===== src/rtl/decode_bpred.sv =====
// Direct-mapped BTB branch/jump predictor with ID-stage resolution and recovery.
// IF looks up a prediction; ID trains the table, flags mispredicts and keeps perf counts.
module decode_bpred #(
    parameter int unsigned WIDTH     = 16,
    parameter int unsigned IDX_BITS  = 4,
    parameter int unsigned CTR_BITS  = 2,
    parameter int unsigned PERF_BITS = 16
) (
    input  logic                 clk,
    input  logic                 rst,
    input  logic [WIDTH-1:0]     if_pc,
    output logic                 if_pred_taken,
    output logic [WIDTH-1:0]     if_pred_tgt,
    input  logic                 id_valid,
    input  logic                 id_stall,
    input  logic                 id_is_br,
    input  logic                 id_is_jmp,
    input  logic [WIDTH-1:0]     id_pc,
    input  logic [WIDTH-1:0]     id_pc_inc,
    input  logic                 id_pred_taken,
    input  logic [WIDTH-1:0]     id_pred_tgt,
    input  logic                 id_act_taken,
    input  logic [WIDTH-1:0]     id_act_tgt,
    input  logic                 bp_clear,
    output logic                 redirect,
    output logic [WIDTH-1:0]     redirect_pc,
    output logic                 flush,
    output logic [PERF_BITS-1:0] perf_br,
    output logic [PERF_BITS-1:0] perf_misp
);
    localparam int unsigned ENTRIES = 1 << IDX_BITS;
    localparam int unsigned TAG_W   = WIDTH - IDX_BITS - 1;
    localparam logic [CTR_BITS-1:0] CTR_WEAK_NT = CTR_BITS'((1 << (CTR_BITS - 1)) - 1);
    localparam logic [CTR_BITS-1:0] CTR_WEAK_T  = CTR_BITS'(1 << (CTR_BITS - 1));

    logic                valid_q [ENTRIES];
    logic [TAG_W-1:0]    tag_q   [ENTRIES];
    logic [WIDTH-1:0]    tgt_q   [ENTRIES];
    logic [CTR_BITS-1:0] ctr_q   [ENTRIES];

    logic [IDX_BITS-1:0] if_idx, id_idx;
    logic [TAG_W-1:0]    if_tag, id_tag;
    logic                if_hit, id_hit;
    logic                res, ctl, misp;
    logic                unused_lsb;

    assign if_idx = if_pc[IDX_BITS:1];
    assign if_tag = if_pc[WIDTH-1:IDX_BITS+1];
    assign id_idx = id_pc[IDX_BITS:1];
    assign id_tag = id_pc[WIDTH-1:IDX_BITS+1];
    assign unused_lsb = if_pc[0] ^ id_pc[0];

    assign if_hit        = valid_q[if_idx] && (tag_q[if_idx] == if_tag);
    assign id_hit        = valid_q[id_idx] && (tag_q[id_idx] == id_tag);
    assign if_pred_taken = if_hit & ctr_q[if_idx][CTR_BITS-1];
    assign if_pred_tgt   = if_hit ? tgt_q[if_idx] : '0;

    assign res  = id_valid & ~id_stall & ~rst;
    assign ctl  = id_is_br | id_is_jmp;
    assign misp = res & ((ctl & (id_pred_taken != id_act_taken))
                       | (ctl & id_act_taken & id_pred_taken & (id_pred_tgt != id_act_tgt))
                       | (~ctl & id_pred_taken));

    assign redirect    = misp;
    assign flush       = misp;
    assign redirect_pc = id_act_taken ? id_act_tgt : id_pc_inc;

    always_ff @(posedge clk or posedge rst) begin
        if (rst) begin
            for (int unsigned i = 0; i < ENTRIES; i++) begin
                valid_q[i] <= 1'b0;
                tag_q[i]   <= '0;
                tgt_q[i]   <= '0;
                ctr_q[i]   <= CTR_WEAK_NT;
            end
            perf_br   <= '0;
            perf_misp <= '0;
        end else begin
            if (res && ctl && (perf_br != '1))
                perf_br <= perf_br + PERF_BITS'(1);
            if (misp && (perf_misp != '1))
                perf_misp <= perf_misp + PERF_BITS'(1);

            if (bp_clear) begin
                for (int unsigned i = 0; i < ENTRIES; i++)
                    valid_q[i] <= 1'b0;
            end else if (res) begin
                if (ctl) begin
                    if (id_hit) begin
                        if (id_act_taken) begin
                            tgt_q[id_idx] <= id_act_tgt;
                            if (ctr_q[id_idx] != '1)
                                ctr_q[id_idx] <= ctr_q[id_idx] + CTR_BITS'(1);
                        end else if (ctr_q[id_idx] != '0) begin
                            ctr_q[id_idx] <= ctr_q[id_idx] - CTR_BITS'(1);
                        end
                    end else if (id_act_taken) begin
                        valid_q[id_idx] <= 1'b1;
                        tag_q[id_idx]   <= id_tag;
                        tgt_q[id_idx]   <= id_act_tgt;
                        ctr_q[id_idx]   <= id_is_jmp ? '1 : CTR_WEAK_T;
                    end
                end else if (id_hit || id_pred_taken) begin
                    // A non-branch predicted taken names the entry that produced it, even
                    // when its tag no longer matches; drop that entry at the shared index.
                    valid_q[id_idx] <= 1'b0;
                end
            end
        end
    end
endmodule

===== config.mk =====
export PLATFORM = ihp-sg13g2
export DESIGN_NAME = decode_bpred
export DESIGN_NICKNAME = d
export VERILOG_FILES = /design/src/rtl/decode_bpred.sv
export SDC_FILE = /design/constraint.sdc
export NUM_CORES = 1
export LEC_CHECK = 0
export ABC_AREA = 1
export ABC_CLOCK_PERIOD_IN_PS = 12400
export BUFFER_PORTS_ARGS = -buffer_cell sg13g2_buf_4
export CORE_ASPECT_RATIO = 1.1
export CORE_MARGIN = 20
export CORE_UTILIZATION = 50
export DETAILED_ROUTE_END_ITERATION = 10
export PLACE_DENSITY = 0.69
export SYNTH_ARGS = -nofsm -noshare
export SYNTH_HDL_FRONTEND = slang
export SYNTH_SLANG_ARGS = --single-unit

===== constraint.sdc =====
create_clock -name clk -period 12.4 [get_ports clk]
set_input_delay 1.24 -clock clk [delete_from_list [all_inputs] [get_ports clk]]
set_output_delay 1.24 -clock clk [all_outputs]
set_load 0.05 [all_outputs]

===== ihp-sg13g2_excerpts/config.mk =====
# From ihp-sg13g2/config.mk (excerpt)
# The design's config.mk overrides what is set with ?=.
export DONT_USE_CELLS += \
sg13g2_lgcp_1 \
sg13g2_sighold \
sg13g2_slgcp_1 \
sg13g2_dfrbp_2
export MIN_ROUTING_LAYER    ?= Metal2
export MAX_ROUTING_LAYER    ?= Metal5

===== ihp-sg13g2_excerpts/tech.lef =====
# From ihp-sg13g2/lef/sg13g2_tech.lef (excerpt)
LAYER Metal2
  TYPE ROUTING ;
  DIRECTION VERTICAL ;
  PITCH 0.48 ;
  WIDTH 0.20 ;
END Metal2
LAYER Metal3
  TYPE ROUTING ;
  DIRECTION HORIZONTAL ;
  PITCH 0.42 ;
  WIDTH 0.20 ;
END Metal3
LAYER Metal4
  TYPE ROUTING ;
  DIRECTION VERTICAL ;
  PITCH 0.48 ;
  WIDTH 0.20 ;
END Metal4
LAYER Metal5
  TYPE ROUTING ;
  DIRECTION HORIZONTAL ;
  PITCH 0.42 ;
  WIDTH 0.20 ;
END Metal5
# From ihp-sg13g2/lef/sg13g2_stdcell.lef (excerpt)
SITE CoreSite
  CLASS CORE ;
  SIZE 0.48 BY 3.78 ;
END CoreSite

===== ihp-sg13g2_excerpts/setRC.tcl =====
# From ihp-sg13g2/setRC.tcl (excerpt)
# kohm/um and pF/um, for estimates until the routed wires are extracted.
set_layer_rc -layer Metal2 -resistance 2.53519E-03 -capacitance 1.69121E-04
set_layer_rc -layer Metal3 -resistance 1.54329E-03 -capacitance 1.82832E-04
set_layer_rc -layer Metal4 -resistance 6.31424E-04 -capacitance 1.66454E-04
set_layer_rc -layer Metal5 -resistance 6.84051E-04 -capacitance 8.57431E-05
set_wire_rc -signal -resistance 2.07259E-03 -capacitance 1.73072E-04
set_wire_rc -clock -resistance 2.48603E-03 -capacitance 1.44812E-04

===== ihp-sg13g2_excerpts/cells.lib =====
/* Excerpt of the cell library that the flow read, with its values unchanged. It holds, for a
   selection of cell families, the type with the most instances after synthesis (run 1). Some cells
   of the worst setup path after layout (run 1) are included. Delay tables are given for some arcs
   of that path, cut to the rows and columns near its slews and loads. Of an arc's conditions, only
   those that set its delay on the path are kept. Everything else is left out. */
/* ihp-sg13g2/lib/sg13g2_stdcell_typ_1p20V_25C.lib */
library (sg13g2_stdcell_typ_1p20V_25C) {
  delay_model : table_lookup;
  capacitive_load_unit (1,pf);
  leakage_power_unit : "1pW";
  time_unit : "1ns";
  voltage_unit : "1V";
  nom_temperature : 25;
  nom_voltage : 1.2;
  operating_conditions (sg13g2_stdcell_typ_1p20V_25C) {
    process : 1;
    temperature : 25;
    voltage : 1.2;
  }
  lu_table_template (TIMING_DELAY_7x7ds1) {
    variable_1 : input_net_transition;
    variable_2 : total_output_net_capacitance;
  }
  cell (sg13g2_a21oi_1) {
    area : 9.072;
    cell_leakage_power : 114.477;
    pin (Y) {
      direction : "output";
      function : "!((A1*A2)+B1)";
      max_capacitance : 0.3;
      timing () {
        related_pin : "A2";
        timing_sense : negative_unate;
        timing_type : combinational;
        cell_fall (TIMING_DELAY_7x7ds1) {
          index_1 ("0.0966, 0.174");
          index_2 ("0.001, 0.0234, 0.039");
          values ( \
            "0.0725252, 0.175583, 0.240124", \
            "0.0914559, 0.207923, 0.275062" \
          );
        }
      }
    }
    pin (A1) {
      direction : "input";
      capacitance : 0.00301392;
      rise_capacitance : 0.00298592;
      fall_capacitance : 0.00304192;
    }
    pin (A2) {
      direction : "input";
      capacitance : 0.00304949;
      rise_capacitance : 0.00309582;
      fall_capacitance : 0.00300316;
    }
    pin (B1) {
      direction : "input";
      capacitance : 0.00287829;
      rise_capacitance : 0.0029488;
      fall_capacitance : 0.00280779;
    }
  }
  cell (sg13g2_buf_4) {
    area : 14.5152;
    pin (X) {
      direction : "output";
      function : "A";
      max_capacitance : 1.2;
      timing () {
        related_pin : "A";
        timing_sense : positive_unate;
        timing_type : combinational;
        cell_rise (TIMING_DELAY_7x7ds1) {
          index_1 ("0.0186, 0.0966, 0.174");
          index_2 ("0.001, 0.0936, 0.156");
          values ( \
            "0.0708627, 0.146472, 0.190494", \
            "0.112562, 0.189354, 0.233147", \
            "0.142069, 0.221334, 0.264958" \
          );
        }
      }
    }
    pin (A) {
      direction : "input";
      capacitance : 0.00370215;
      rise_capacitance : 0.0038592;
      fall_capacitance : 0.00354511;
    }
  }
  cell (sg13g2_dfrbpq_1) {
    area : 48.9888;
    cell_leakage_power : 510.516;
    pin (Q) {
      direction : "output";
      function : "IQ";
      max_capacitance : 0.3;
    }
    pin (CLK) {
      direction : "input";
      capacitance : 0.00276968;
      rise_capacitance : 0.00296935;
      fall_capacitance : 0.00253673;
    }
    pin (D) {
      direction : "input";
      capacitance : 0.00141962;
      rise_capacitance : 0.00140953;
      fall_capacitance : 0.00142972;
    }
    pin (RESET_B) {
      direction : "input";
      capacitance : 0.00508666;
      rise_capacitance : 0.00509659;
      fall_capacitance : 0.00507838;
    }
    ff (IQ,IQN) {
      clear : "RESET_B'";
      clocked_on : "CLK";
      next_state : "D";
    }
  }
  cell (sg13g2_inv_1) {
    area : 5.4432;
    cell_leakage_power : 63.0032;
    pin (Y) {
      direction : "output";
      function : "!(A)";
      max_capacitance : 0.3;
    }
    pin (A) {
      direction : "input";
      capacitance : 0.00286745;
      rise_capacitance : 0.0029192;
      fall_capacitance : 0.00281571;
    }
  }
  cell (sg13g2_nand2_1) {
    area : 7.2576;
    cell_leakage_power : 81.2456;
    pin (Y) {
      direction : "output";
      function : "!(A*B)";
      max_capacitance : 0.3;
      timing () {
        related_pin : "A";
        timing_sense : negative_unate;
        timing_type : combinational;
        cell_fall (TIMING_DELAY_7x7ds1) {
          index_1 ("0.0186, 0.0966");
          index_2 ("0.001, 0.0234");
          values ( \
            "0.0301493, 0.124142", \
            "0.0529312, 0.165599" \
          );
        }
      }
    }
    pin (A) {
      direction : "input";
      capacitance : 0.00288593;
      rise_capacitance : 0.00292764;
      fall_capacitance : 0.00284422;
    }
    pin (B) {
      direction : "input";
      capacitance : 0.00297812;
      rise_capacitance : 0.00309603;
      fall_capacitance : 0.0028602;
    }
  }
  cell (sg13g2_nor2b_1) {
    area : 9.072;
    pin (Y) {
      direction : "output";
      function : "!(A+!B_N)";
      max_capacitance : 0.3;
      timing () {
        related_pin : "B_N";
        timing_sense : positive_unate;
        timing_type : combinational;
        cell_fall (TIMING_DELAY_7x7ds1) {
          index_1 ("0.0186, 0.0966");
          index_2 ("0.001, 0.0234");
          values ( \
            "0.0589287, 0.112919", \
            "0.0923238, 0.147495" \
          );
        }
      }
    }
    pin (A) {
      direction : "input";
      capacitance : 0.00292348;
      rise_capacitance : 0.00299738;
      fall_capacitance : 0.00284958;
    }
    pin (B_N) {
      direction : "input";
      capacitance : 0.00226593;
      rise_capacitance : 0.00229613;
      fall_capacitance : 0.00223574;
    }
  }
  cell (sg13g2_o21ai_1) {
    area : 9.072;
    cell_leakage_power : 126.64;
    pin (Y) {
      direction : "output";
      function : "!((A1+A2)*B1)";
      max_capacitance : 0.3;
      timing () {
        related_pin : "B1";
        timing_sense : negative_unate;
        timing_type : combinational;
        when : "(!A1 * A2)";
        cell_rise (TIMING_DELAY_7x7ds1) {
          index_1 ("0.0186, 0.0966");
          index_2 ("0.001, 0.0234");
          values ( \
            "0.0262113, 0.103863", \
            "0.049992, 0.147256" \
          );
        }
      }
    }
    pin (A1) {
      direction : "input";
      capacitance : 0.00337155;
      rise_capacitance : 0.00346418;
      fall_capacitance : 0.00327892;
    }
    pin (A2) {
      direction : "input";
      capacitance : 0.0033406;
      rise_capacitance : 0.00352754;
      fall_capacitance : 0.00315366;
    }
    pin (B1) {
      direction : "input";
      capacitance : 0.00320963;
      rise_capacitance : 0.00329962;
      fall_capacitance : 0.00311964;
    }
  }
}

Yosys cells after proc, flatten, opt, wreduce, memory -nomap -nowiden:

Index checks and enable logic that the tools add are counted.
W data, S select, Z words.

* register bits after elaboration: 512
* logic and storage cells: 169

* add/sub/neg operators: 4
* magnitude comparators: 3
* equality and inequality tests: 10
* muxes and demuxes: 48
* bitwise operators: 22
* reduce and logical (&&, ||, !) cells: 16

Operators by type and width (number)
* $bwmux W256: 1
* $bwmux W176: 1
* $mux W16: 11
* $mux W32: 5
* $bwmux W32: 3
* $bmux W11 S4: 2
* $bmux W16 S4: 1
* $demux W16 S4: 1
* $mux W11: 5
* $demux W11 S4: 1
* $add A16 B1 Y16 const B: 2
* $ne A16 B16 Y1 const B: 2
* $eq A11 B11 Y1: 2
* $and A16 B16 Y16: 1
* $bmux W2 S4: 2
* $ne A16 B16 Y1: 1
* $not A16 Y16: 1
* $or A16 B16 Y16: 1
* $ge A5 B5 Y1 const B: 2
* $mux W2: 5
* $not A4 Y5: 2
* $and A1 B1 Y1: 9
* $bmux W1 S4: 2
* $demux W2 S4: 1
* other kinds (18): 39

Depth between registers and ports, before layout:

Gate-level depths: netlist (run 1).

* word-level depth: 11
* mapped depth: 25
* gate-level depth less buffers: 19

Least setup slack after synthesis (run 1):

Ideal clock, no wire load.

* path type: input -> output
* start: in rst
* end: out redirect
* arrival time: 10.127 ns
* setup slack: 1.033 ns
* cell stages on the path: 7
* path buffers: 2
* cell sequence: inv_1 nand3b_1 buf_2 a21oi_1 nand2_1 inv_1 buf_1

* longest elaborated chain between the ends: 3

RTL lines
* start, declared: RTL line 10 `input logic rst,`
* $not A1 Y1: RTL line 58 `assign res = id_valid & ~id_stall & ~rst;`
* $and A1 B1 Y1: RTL line 58
* $and A1 B1 Y1: RTL line 60 `assign misp = res & ((ctl & (id_pred_taken != id_act_taken))`
* end, declared: RTL line 25 `output logic redirect,`

Every way passes these cells.

Final worst setup path (run 1):

* start: in if_pc[3]
* end: out if_pred_tgt[11]

* longest elaborated chain between the ends: 7

RTL lines
* start, declared: RTL line 11 `input logic [WIDTH-1:0] if_pc,`
* $not A4 Y5 (implied by the code) (*): RTL line 53, 56
* $bmux W11 S4: RTL line 53 `assign if_hit = valid_q[if_idx] && (tag_q[if_idx] == if_tag);`
* $mux W11 (implied by the code) (2 in series): RTL line 53
* $eq A11 B11 Y1: RTL line 53
* $logic_and A1 B1 Y1: RTL line 53
* $mux W16 (*): RTL line 56 `assign if_pred_tgt = if_hit ? tgt_q[if_idx] : '0;`
* end, declared: RTL line 13 `output logic [WIDTH-1:0] if_pred_tgt,`

Mark *: on every way between the ends. The rest lies on a longest branch, timed or not. The select of a mux whose other input is x is not followed.

The excerpt's cells in the synthesized netlist (run 1):

Instances and area
* nand2_1: number 785, total area 5697.2 µm²
* o21ai_1: number 638, total area 5787.9 µm²
* dfrbpq_1: number 512, total area 25082.3 µm²
* inv_1: number 211, total area 1148.5 µm²
* a21oi_1: number 197, total area 1787.2 µm²
* buf_4: number 45, total area 653.2 µm²
* nor2b_1: number 34, total area 308.4 µm²
* other types (30): number 1175, total area 12327.6 µm²
* total: number 3597, total area 52792.4 µm²

Worst setup path after layout (run 1), arc by arc:

Loads are pin plus wire capacitance. Wire resistance can move a delay away from a plain table lookup.

* path type: input -> output
* input arrival: 1.2400 ns

Arc by arc
* buf_4: pins A -> X, edge in and out rise -> rise, input wire delay 0.0001 ns, slew at the input 0.0002 ns, fanout 8, output load 0.0589 pF, arc delay 0.1072 ns, output arrival 1.3473 ns
* buf_1: pins A -> X, edge in and out rise -> rise, input wire delay 0.0014 ns, slew at the input 0.0726 ns, fanout 8, output load 0.0593 pF, arc delay 0.2368 ns, output arrival 1.5855 ns
* buf_1: pins A -> X, edge in and out rise -> rise, input wire delay 0.0031 ns, slew at the input 0.2459 ns, fanout 4, output load 0.0183 pF, arc delay 0.1700 ns, output arrival 1.7586 ns
* buf_1: pins A -> X, edge in and out rise -> rise, input wire delay 0.0001 ns, slew at the input 0.0855 ns, fanout 6, output load 0.0273 pF, arc delay 0.1550 ns, output arrival 1.9137 ns
* buf_1: pins A -> X, edge in and out rise -> rise, input wire delay 0.0004 ns, slew at the input 0.1173 ns, fanout 6, output load 0.0380 pF, arc delay 0.1952 ns, output arrival 2.1093 ns
* buf_1: pins A -> X, edge in and out rise -> rise, input wire delay 0.0011 ns, slew at the input 0.1604 ns, fanout 8, output load 0.0371 pF, arc delay 0.2051 ns, output arrival 2.3154 ns
* buf_1: pins A -> X, edge in and out rise -> rise, input wire delay 0.0006 ns, slew at the input 0.1571 ns, fanout 5, output load 0.0269 pF, arc delay 0.1755 ns, output arrival 2.4916 ns
* buf_1: pins A -> X, edge in and out rise -> rise, input wire delay 0.0005 ns, slew at the input 0.1162 ns, fanout 7, output load 0.0355 pF, arc delay 0.1885 ns, output arrival 2.6805 ns
* buf_1: pins A -> X, edge in and out rise -> rise, input wire delay 0.0003 ns, slew at the input 0.1504 ns, fanout 8, output load 0.0409 pF, arc delay 0.2128 ns, output arrival 2.8936 ns
* buf_1: pins A -> X, edge in and out rise -> rise, input wire delay 0.0007 ns, slew at the input 0.1721 ns, fanout 7, output load 0.0343 pF, arc delay 0.2004 ns, output arrival 3.0947 ns
* buf_1: pins A -> X, edge in and out rise -> rise, input wire delay 0.0007 ns, slew at the input 0.1459 ns, fanout 8, output load 0.0347 pF, arc delay 0.1943 ns, output arrival 3.2897 ns
* buf_1: pins A -> X, edge in and out rise -> rise, input wire delay 0.0004 ns, slew at the input 0.1474 ns, fanout 8, output load 0.0366 pF, arc delay 0.2000 ns, output arrival 3.4900 ns
* a21oi_1: pins A2 -> Y, edge in and out rise -> fall, input wire delay 0.0004 ns, slew at the input 0.1547 ns, fanout 1, output load 0.0038 pF, arc delay 0.1007 ns, output arrival 3.5910 ns
* o21ai_1: pins B1 -> Y, edge in and out fall -> rise, input wire delay 0.0000 ns, slew at the input 0.0570 ns, fanout 1, output load 0.0036 pF, arc delay 0.0482 ns, output arrival 3.6393 ns
* nand3_1: pins A -> Y, edge in and out rise -> fall, input wire delay 0.0000 ns, slew at the input 0.0845 ns, fanout 1, output load 0.0042 pF, arc delay 0.0865 ns, output arrival 3.7258 ns
* nand3_1: pins B -> Y, edge in and out fall -> rise, input wire delay 0.0000 ns, slew at the input 0.0841 ns, fanout 1, output load 0.0033 pF, arc delay 0.0605 ns, output arrival 3.7864 ns
* nand2_1: pins A -> Y, edge in and out rise -> fall, input wire delay 0.0000 ns, slew at the input 0.0627 ns, fanout 1, output load 0.0127 pF, arc delay 0.0977 ns, output arrival 3.8841 ns
* nor2b_1: pins B_N -> Y, edge in and out fall -> fall, input wire delay 0.0003 ns, slew at the input 0.0875 ns, fanout 1, output load 0.0046 pF, arc delay 0.0972 ns, output arrival 3.9815 ns
* buf_4: pins A -> X, edge in and out fall -> fall, input wire delay 0.0000 ns, slew at the input 0.0415 ns, fanout 1, output load 0.0598 pF, arc delay 0.1132 ns, output arrival 4.0948 ns

* arrival time: 4.0965 ns
* required time: 11.1600 ns
* setup slack: 7.0635 ns

==> results of run 1 <==
layout make-up:
class	count	area (µm²)
fillers	5800	46300
flip-flops and latches	512	25100
multi-input cells	2548	22200
repair buffers	612	5550
clock buffers	81	3670
inverters	225	1310
metrics by stage:
step | hold slack (ps) | setup slack [ps] | cells | utilization
final | 282 | 7060 | 3978 | 0.555
after global routing | 292 | 6830 | 3978 | 0.555
after CTS | 286 | 7130 | 3978 | 0.555
after detailed placement | 279 | 7140 | 3897 | 0.520
after global placement | 274 | 7130 | 3897 | 0.520
after floorplan | 265 | 1030 | 3597 | -
registers in the layout (all words and copies together) (netlist names):
name       flops
tag_q        176
tgt_q        256
ctr_q         32
valid_q       16
perf_misp     16
perf_br       16
routing by layer:
metal,routed length (µm),GRT usage,share of wire
Metal2,58900,0.281,0.50
Metal3,53300,0.182,0.45
Metal4,6200,0.00482,0.052
Metal5,112,0.000179,0.00095
worst paths after layout:
kind | start | to | cells after the start
min in group asynchronous | rst | tgt_q[42] | 3
max in group asynchronous | rst | tag_q[96] | 13
min reg2reg | tgt_q[100] | tgt_q[100] | 2
min | tgt_q[100] | tgt_q[100] | 2
max | if_pc[3] | if_pred_tgt[11] | 19
max reg2reg | tag_q[21] | tag_q[125] | 15
report_power, final:
| group | switching, mW | total (mW) | internal (mW) |
|---|---|---|---|
| logic | 0.210 | 0.321 | 0.111 |
| clock network | 0.500 | 1.45 | 0.949 |
| registers | 0.0342 | 2.37 | 2.33 |
| total | 0.744 | 4.14 | 3.39 |
worst max-delay path, cell delays in order:
cell and delay, ps:
buf_4 110, buf_1 240, buf_1 170, buf_1 160
buf_1 200, buf_1 210, buf_1 180, buf_1 190
buf_1 210, buf_1 200, buf_1 190, buf_1 200
a21oi_1 100, o21ai_1 50, nand3_1 90, nand3_1 60
nand2_1 100, nor2b_1 100, buf_4 110
synthesized netlist by cell type:
| library cell | count | area share |
|---|---|---|
| nand2_1 | 785 | 0.11 |
| o21ai_1 | 638 | 0.11 |
| dfrbpq_1 | 512 | 0.48 |
| nand3_1 | 339 | 0.058 |
| inv_1 | 211 | 0.022 |
| a21oi_1 | 197 | 0.034 |
| nor2_1 | 155 | 0.021 |
| nand2b_1 | 133 | 0.023 |
| buf_1 | 114 | 0.016 |
| buf_2 | 82 | 0.014 |
| nand2_2 | 75 | 0.015 |
| buf_8 | 57 | 0.025 |
| nor2_2 | 48 | 0.0099 |
| buf_4 | 45 | 0.012 |
| nor2b_1 | 34 | 0.0058 |
| a22oi_1 | 32 | 0.0066 |
| xnor2_1 | 29 | 0.0080 |
| mux2_1 | 21 | 0.0072 |
| nand4_1 | 17 | 0.0035 |
| buf_16 | 14 | 0.012 |
| nor3_1 | 11 | 0.0019 |
| inv_2 | 8 | 0.0011 |
| xor2_1 | 8 | 0.0022 |
| nor4_1 | 6 | 0.0012 |
| nor2b_2 | 5 | 0.0012 |
| a21o_1 | 4 | 0.00096 |
| inv_4 | 3 | 0.00062 |
| a221oi_1 | 2 | 0.00055 |
| and2_1 | 2 | 0.00034 |
| and3_1 | 2 | 0.00048 |
| inv_8 | 2 | 0.00069 |
| a21oi_2 | 1 | 0.00027 |
| inv_16 | 1 | 0.00065 |
| nand2b_2 | 1 | 0.00027 |
| nand3b_1 | 1 | 0.00024 |
| nor3_2 | 1 | 0.00031 |
| or2_1 | 1 | 0.00017 |
kinds of logic (layout without fill, tap and decap cells):
logic type | count (synthesis) | after routing | synth area share
mux | 21 | 21 | 0.00722
xor+xnor | 37 | 37 | 0.0102
flops | 512 | 512 | 0.475
compound gates | 874 | 874 | 0.152
buf+inv | 537 | 918 | 0.104
simple gates | 1616 | 1616 | 0.251
==> summary.md, run 1 <==
| Metric | Value |
|---|---|
| Mapped Nets | 3686 |
| Peak fanout along the critical path | 8 |
| Most frequent cells in the layout | nand2_1 (785), o21ai_1 (638), dfrbpq_1 (512) |
| First DRT Iteration DRCs | 1586 |
| Pwr per Cell Area | 71.6 nW/µm² |
| Worst IR Drop VDD | 2670 µV |
| Die Y | 381 µm |
| Worst-Skew Late Latency | 340 ps |
| Port bufs | 153 |
| Well Taps | 0 |
| Setup Skew | 11.0 ps |
| Most common cell after layout, fill and taps aside | nand2_1 |
| Mapped Cells | 3597 |
| Critical Path RT | 11160 ps |
| Max-Cap Viols | 0 |
| Failing checks | max-fanout violations |
| Dpl hpwl | 89900 µm |
| Vias in the first global route | 24900 |
| Average wire per standard cell | 29.8 µm |
| Starting Density | 0.507 |
| Site row count | 89 |
| Final setup fails | 0 |
| Antenna violations before repair | 0 |
| GRT Total Usage | 0.114 |
| Max Slew Vio Count | 0 |
| Setup TNS | 0 ps |
| Core Area | 104000 µm² |
| Largest net degree at the start of global routing | 17 |
| Nets@finish | 4069 |
| Synth Register Bits | 512 |
| Longest Clk Path Bufs | 3 |
| Post-route cell area | 57800 µm² |
| Grt total ovfl | 0 |
| Diodes inserted | 0 |
| Total wire length | 118000 µm |
| R2R Setup Slk | 9940 ps |
| Vias | 25900 |
| Sequential area share after synthesis | 0.475 |
| Final hold viol count | 0 |
| Max frequency | 0.187 GHz |
| Die Wd | 350 µm |
| Drc violations | 0 |
| Leakage | 3210 nW |
| Crit path capture type | primary output |
| Final Cycle Share | 0.430 |
| Arrival time worst endpoint | 4100 ps |
| CTS sink cnt | 512 |
| Hold Buf Count CTS | 0 |
| CTS Buf Count | 81 |
| Post_cts resized | 0 |
| Clock Root Buffer | buf_16 |
| DP Area | 54100 µm² |
| Worst relative slew slack | 0.820 |
| Vias per cell | 6.52 |
| H-tree depth | 4 |
| # Post-CTS Setup Buffers | 0 |
| Layout cell share with drive strength beyond 1 | 0.0953 |
| Final Total Pwr | 4.14 mW |
| Count of cell types in the netlist | 37 |
| CTS tree | done |
| CP Launch Type | primary input |
| Pins over their fanout limit | 1 |
| Syn_area_per_cell | 14.7 µm² |
| Worst-Margin Slew | 452 ps |
| Ports | 156 |
| Synth-to-Final Area Change | 9.51% |
| Worst-path clk slew | 20 ps |
| Final worst path period need | 5340 ps |
| Yosys warnings | 1 |
| Hold Crit Class | reg -> reg |
| Placer Congestion | 0.586 |
| DR pass1 iterations | 5 |
| Die ar. | 133000 µm² |
| RSZ-0062 raised after global routing | no |
| Critical path class | in -> out |
| First-pass GRT wire length | 179000 µm |
| Status | finished, violations left |
| Post-route ant nets | 0 |
| Post-Syn Area | 52800 µm² |
No activity file was read; power rests on OpenSTA's default activity.
==> run 2, diff against run 1 <==
Settings changed: ABC_CLOCK_PERIOD_IN_PS 12400 to 4800, PLACE_DENSITY 0.69 to 0.72.
Clock period 12.4 ns to 4.8 ns, I/O delays scaled along.
==> summary.md, run 2 (same netlist as run 1, synthesis figures left out) <==
| Metric | Value |
|---|---|
| R2R Setup Slk | 2360 ps |
| Max Slew Vio Count | 0 |
| Cell mode on critical path | buf_1 |
| Site row count | 89 |
| Die Wd | 350 µm |
| CTS Buf Count | 81 |
| Antenna violations before repair | 0 |
| Layout cell share with drive strength beyond 1 | 0.0959 |
| Metal3 wire length | 53800 µm |
| Nets@finish | 4073 |
| CTS sink cnt | 512 |
| Total wire length | 120000 µm |
| Max-Cap Viols | 0 |
| Most frequent cells in the layout | nand2_1 (785), o21ai_1 (638), dfrbpq_1 (512) |
| GRT Total Usage | 0.117 |
| RSZ-0062 raised after global routing | no |
| Peak fanout along the critical path | 8 |
| Placer Congestion | 0.570 |
| Setup TNS | 0 ps |
| Longest Clk Path Bufs | 3 |
| Metal4 WL post-DR | 7730 µm |
| Vias in the first global route | 25400 |
| Worst relative slew slack | 0.822 |
| # fillers | 5765 |
| Buffers & Inverters on Critical Path | 10 |
| Core Util, Final | 0.555 |
| CP Launch Type | primary input |
| FF-to-FF path depth | 19 |
| Final worst path period need | 3840 ps |
| Hold depth | 2 |
| Leakage | 3220 nW |
| Vias | 26400 |
| Pwr per Cell Area | 185 nW/µm² |
| Pre-CTS setup slack | 1040 ps |
| Well Taps | 0 |
| First DRT Iteration DRCs | 1779 |
| Post-route ant nets | 0 |
| CTS tree | done |
| Grt total ovfl | 0 |
| First-pass GRT wire length | 181000 µm |
| Average wire per standard cell | 30.2 µm |
| Crit path max-delay cell type | nand2_1 |
| Critical path class | in -> out |
| FF/Latch Area | 25100 µm² |
| Largest regs | tgt_q (256), tag_q (176), ctr_q (32) |
| Hold Crit Class | reg -> reg |
| Largest net degree at the start of global routing | 17 |
| Final Total Pwr | 10.7 mW |
| CP max stage delay | 330 ps |
| Worst-path clk slew | 20 ps |
| Metal2 WL | 58600 µm |
| Worst IR Drop VDD | 4150 µV |
| Largest reg by FF count | tgt_q |
| Hold Buf Count CTS | 0 |
| Most common cell after layout, fill and taps aside | nand2_1 |
| Area of the multi-input gates | 22200 µm² |
| Pins over their fanout limit | 1 |
| Starting Density | 0.507 |
| Max reg flops | 256 |
| Post_cts resized | 0 |
| Core Area | 104000 µm² |
| Final Cycle Share | 0.800 |
| Vias per cell | 6.64 |
| Port bufs | 153 |
| Drc violations | 0 |
| Final hold viol count | 0 |
| Final setup fails | 0 |
| Die Y | 381 µm |
| Arrival time worst endpoint | 3360 ps |
| Status | finished, violations left |
| Max frequency | 0.260 GHz |
| DR pass1 iterations | 5 |
| # Post-CTS Setup Buffers | 0 |
| Ports | 156 |
| Hold Crit Start | tgt_q[15] |
| H-tree depth | 4 |
| Synth-to-Final Area Change | 9.59% |
| RR Startpoint | tag_q[80] |
| Worst Hold End | tgt_q[15] |
| Failing checks | max-fanout violations |
| Die ar. | 133000 µm² |
| Worst-Margin Slew | 446 ps |
| Levels on crit path | 19 |
| Crit path cell chain | buf_4, buf_1, buf_1, buf_1, buf_1, buf_1, a21oi_1, o21ai_1, nand3_1, nand3_1, nand2_1, inv_1, nor2_1, nor4_1, nand2_1, buf_1, buf_1, nor2b_1, buf_4 |
| Crit path capture type | primary output |
| Clock Root Buffer | buf_16 |
| Setup Skew | 30.9 ps |
| Final WS setup | 960 ps |
| Worst-Skew Late Latency | 340 ps |
| Critical Path RT | 4320 ps |
| Diodes inserted | 0 |
| Dpl hpwl | 91500 µm |
| Top delay family on crit path | buffers and inverters |
| Reg2reg end | tag_q[76] |
[run 2: cell count changes in the layout (fill, tap and decap cells not counted), sizes merged]
cell,before,now
buf,693,697
[run 2: power by group]
group,internal [mW],total (mW),switching [mW]
clock network,2.45,3.72,1.27
registers,6.03,6.12,0.0886
logic,0.288,0.833,0.545
total,8.77,10.7,1.90
[run 2: area by class of cell]
cell class / instances / area share
Sequential cell: 512 / 0.434
Multi-Input combinational cell: 2548 / 0.384
Timing Repair Buffer: 616 / 0.0965
Clock buffer: 81 / 0.0635
Inverter: 225 / 0.0227
[run 2: per-layer routing]
metal	global-route usage	share of wire	vias to the layer above
Metal1	-	-	13000
Metal2	0.287	0.49	12400
Metal3	0.186	0.45	1047
Metal4	0.00373	0.064	10
Metal5	0.000179	0.00075	-
[run 2: metrics by stage]
stage,hold slack (ps),instance area (µm²),cells
after CTS,286,57900,3982
after global routing,220,57900,3982
after detailed placement,279,54200,3901
after global placement,274,54200,3901
final,284,57900,3982
after floorplan,265,52800,3597
[run 2: worst min-delay path: stages, from the launching register on]
cell and delay (ps):
dfrbpq_1 170, nand2_1 40, o21ai_1 40
[run 2: worst max path at each step]
| stage | from | endpoint | slack (ps) |
|---|---|---|---|
| 6_report | if_pc[3] | if_pred_tgt[0] | 960 |
| 5_1_grt | if_pc[3] | if_pred_tgt[5] | 770 |
| 4_1_cts | if_pc[3] | if_pred_tgt[0] | 1040 |
| 3_5_place_dp | if_pc[3] | if_pred_tgt[0] | 1040 |
| 3_3_place_gp | if_pc[3] | if_pred_tgt[5] | 1120 |
| 2_1_floorplan | rst | redirect | 950 |
==> run 3, diff against run 2 <==
Settings changed: ABC_CLOCK_PERIOD_IN_PS 4800 to 3300.
Clock period 4.8 ns to 3.3 ns, I/O delays scaled along.
==> summary.md, run 3 (same netlist as run 1, synthesis figures left out) <==
| Metric | Value |
|---|---|
| Seq pwr share | 0.573 |
| Clock Root Buffer | buf_16 |
| Post_cts resized | 0 |
| Max-Cap Viols | 0 |
| Hold Crit Class | in -> reg |
| Critical Path RT | 2970 ps |
| Die ar. | 133000 µm² |
| CP Launch Type | primary input |
| Die Y | 381 µm |
| Dpl hpwl | 91400 µm |
| CP max stage delay | 280 ps |
| Diodes inserted | 0 |
| Core Area | 104000 µm² |
| First-pass GRT wire length | 181000 µm |
| Cell mode on critical path | buf_1 |
| Max Slew Vio Count | 0 |
| CTS Buf Count | 81 |
| Placed cell count | 3926 |
| Final Total Pwr | 15.5 mW |
| Average wire per standard cell | 30.1 µm |
| DP Area | 54400 µm² |
| Synth-to-Final Area Change | 10.0% |
| Grt total ovfl | 0 |
| Longest Clk Path Bufs | 3 |
| Worst-path clk slew | 30 ps |
| # Post-CTS Setup Buffers | 0 |
| Final worst path period need | 2980 ps |
| Setup Skew | 11.5 ps |
| Clock power frac | 0.349 |
| Worst IR Drop VDD | 11200 µV |
| Pins over their fanout limit | 1 |
| Pwr per Cell Area | 267 nW/µm² |
| Core Util, Final | 0.558 |
| Psw | 2.77 mW |
| Final hold viol count | 0 |
| Internal | 12.8 mW |
| Max frequency | 0.336 GHz |
| Final Non-Filler Cells | 4007 |
| Status | finished, violations left |
| R2R Setup Slk | 1060 ps |
| Reg2reg end | tag_q[155] |
| Leakage | 3210 nW |
| Post-route cell area | 58100 µm² |
| Post-route ant nets | 0 |
| Worst Setup EP | if_pred_taken |
| Nets@finish | 4098 |
| Vias per cell | 6.57 |
| Largest net degree at the start of global routing | 17 |
| Largest regs | tgt_q (256), tag_q (176), ctr_q (32) |
| Placer Congestion | 0.575 |
| Worst setup path start | if_pc[3] |
| Antenna violations before repair | 0 |
| Largest reg by FF count | tgt_q |
| First DRT Iteration DRCs | 1710 |
| Crit path max-delay cell type | nand2_1 |
| Ports | 156 |
| Drc violations | 0 |
| Final Cycle Share | 0.902 |
| CTS tree | done |
| GRT Total Usage | 0.116 |
| Hold Buf Count CTS | 0 |
| Minimum hold slack | 200 ps |
| Peak fanout along the critical path | 8 |
| Die Wd | 350 µm |
| Switching Share | 0.179 |
| Buffers & Inverters on Critical Path | 6 |
| Levels on crit path | 16 |
| Port bufs | 153 |
| Vias | 26300 |
| Starting Density | 0.507 |
| Total wire length | 120000 µm |
| Setup TNS | 0 ps |
| Top delay family on crit path | buffers and inverters |
| Part of the power in combinational logic | 0.078 |
| Crit path capture type | primary output |
| Final WS setup | 325 ps |
| Failing checks | max-fanout violations |
| Critical path class | in -> out |
| Most frequent cells in the layout | nand2_1 (785), o21ai_1 (638), dfrbpq_1 (512) |
| Final setup fails | 0 |
| Max reg flops | 256 |
| Vias in the first global route | 25400 |
| Worst relative slew slack | 0.811 |
| # fillers | 5745 |
| Worst-Skew Late Latency | 330 ps |
| Most common cell after layout, fill and taps aside | nand2_1 |
| RSZ-0062 raised after global routing | no |
| Layout cell share with drive strength beyond 1 | 0.100 |
| H-tree depth | 4 |
| Crit path cell chain | buf_4, buf_1, buf_1, buf_1, a21oi_1, o21ai_1, nand3_1, nand3_1, nand2_1, a21oi_1, nand3_1, nor2_1, nand2_1, buf_1, nor2b_1, buf_4 |
| Pre-CTS setup slack | 337 ps |
| Worst-Margin Slew | 474 ps |
| CTS sink cnt | 512 |
| FF-to-FF path depth | 17 |
| DR pass1 iterations | 5 |
| Well Taps | 0 |
| RR Startpoint | tag_q[58] |
| Arrival time worst endpoint | 2650 ps |
| Site row count | 89 |
==> run 3: worst min-delay path by stage <==
stage	to	from	cells after the start
2_1_floorplan	tgt_q[30]	tgt_q[30]	2
3_3_place_gp	tgt_q[21]	tgt_q[21]	2
3_5_place_dp	tgt_q[65]	tgt_q[65]	2
4_1_cts	tgt_q[182]	rst	2
5_1_grt	tgt_q[182]	rst	2
6_report	tag_q[157]	id_pc[8]	3
==> run 3: power by group through the flow <==
stage,sequential (mW),clock (mW),combinational (mW)
2_1_floorplan,9.03,0,0.744
3_3_place_gp,8.96,0,1.19
3_5_place_dp,8.96,0,1.20
4_1_cts,8.90,5.43,1.21
5_1_grt,8.92,5.65,1.33
6_report,8.90,5.42,1.22
==> run 3: cell type report <==
class / instances / area, µm² / area share
Clock buffer: 81 / 3670 / 0.0632
Inverter: 225 / 1320 / 0.0228
Multi-Input combinational cell: 2548 / 22200 / 0.382
Sequential cell: 512 / 25100 / 0.432
Timing Repair Buffer: 641 / 5820 / 0.100
==> run 3: routing by layer <==
metal   routed length [µm]  track usage  vias up  share of wire
Metal2               58200        0.280    12300           0.48
Metal1                   -            -    13000              -
Metal3               54300        0.188     1016           0.45
Metal5                 109     0.000153        -        0.00090
Metal4                7830      0.00775       10          0.065
==> run 3: worst min-delay path, delay by kind of cell <==
kind / cells / cell delay [ps]
AOI/OAI and AO/OA: 1 / 60
buffers and inverters: 2 / 110
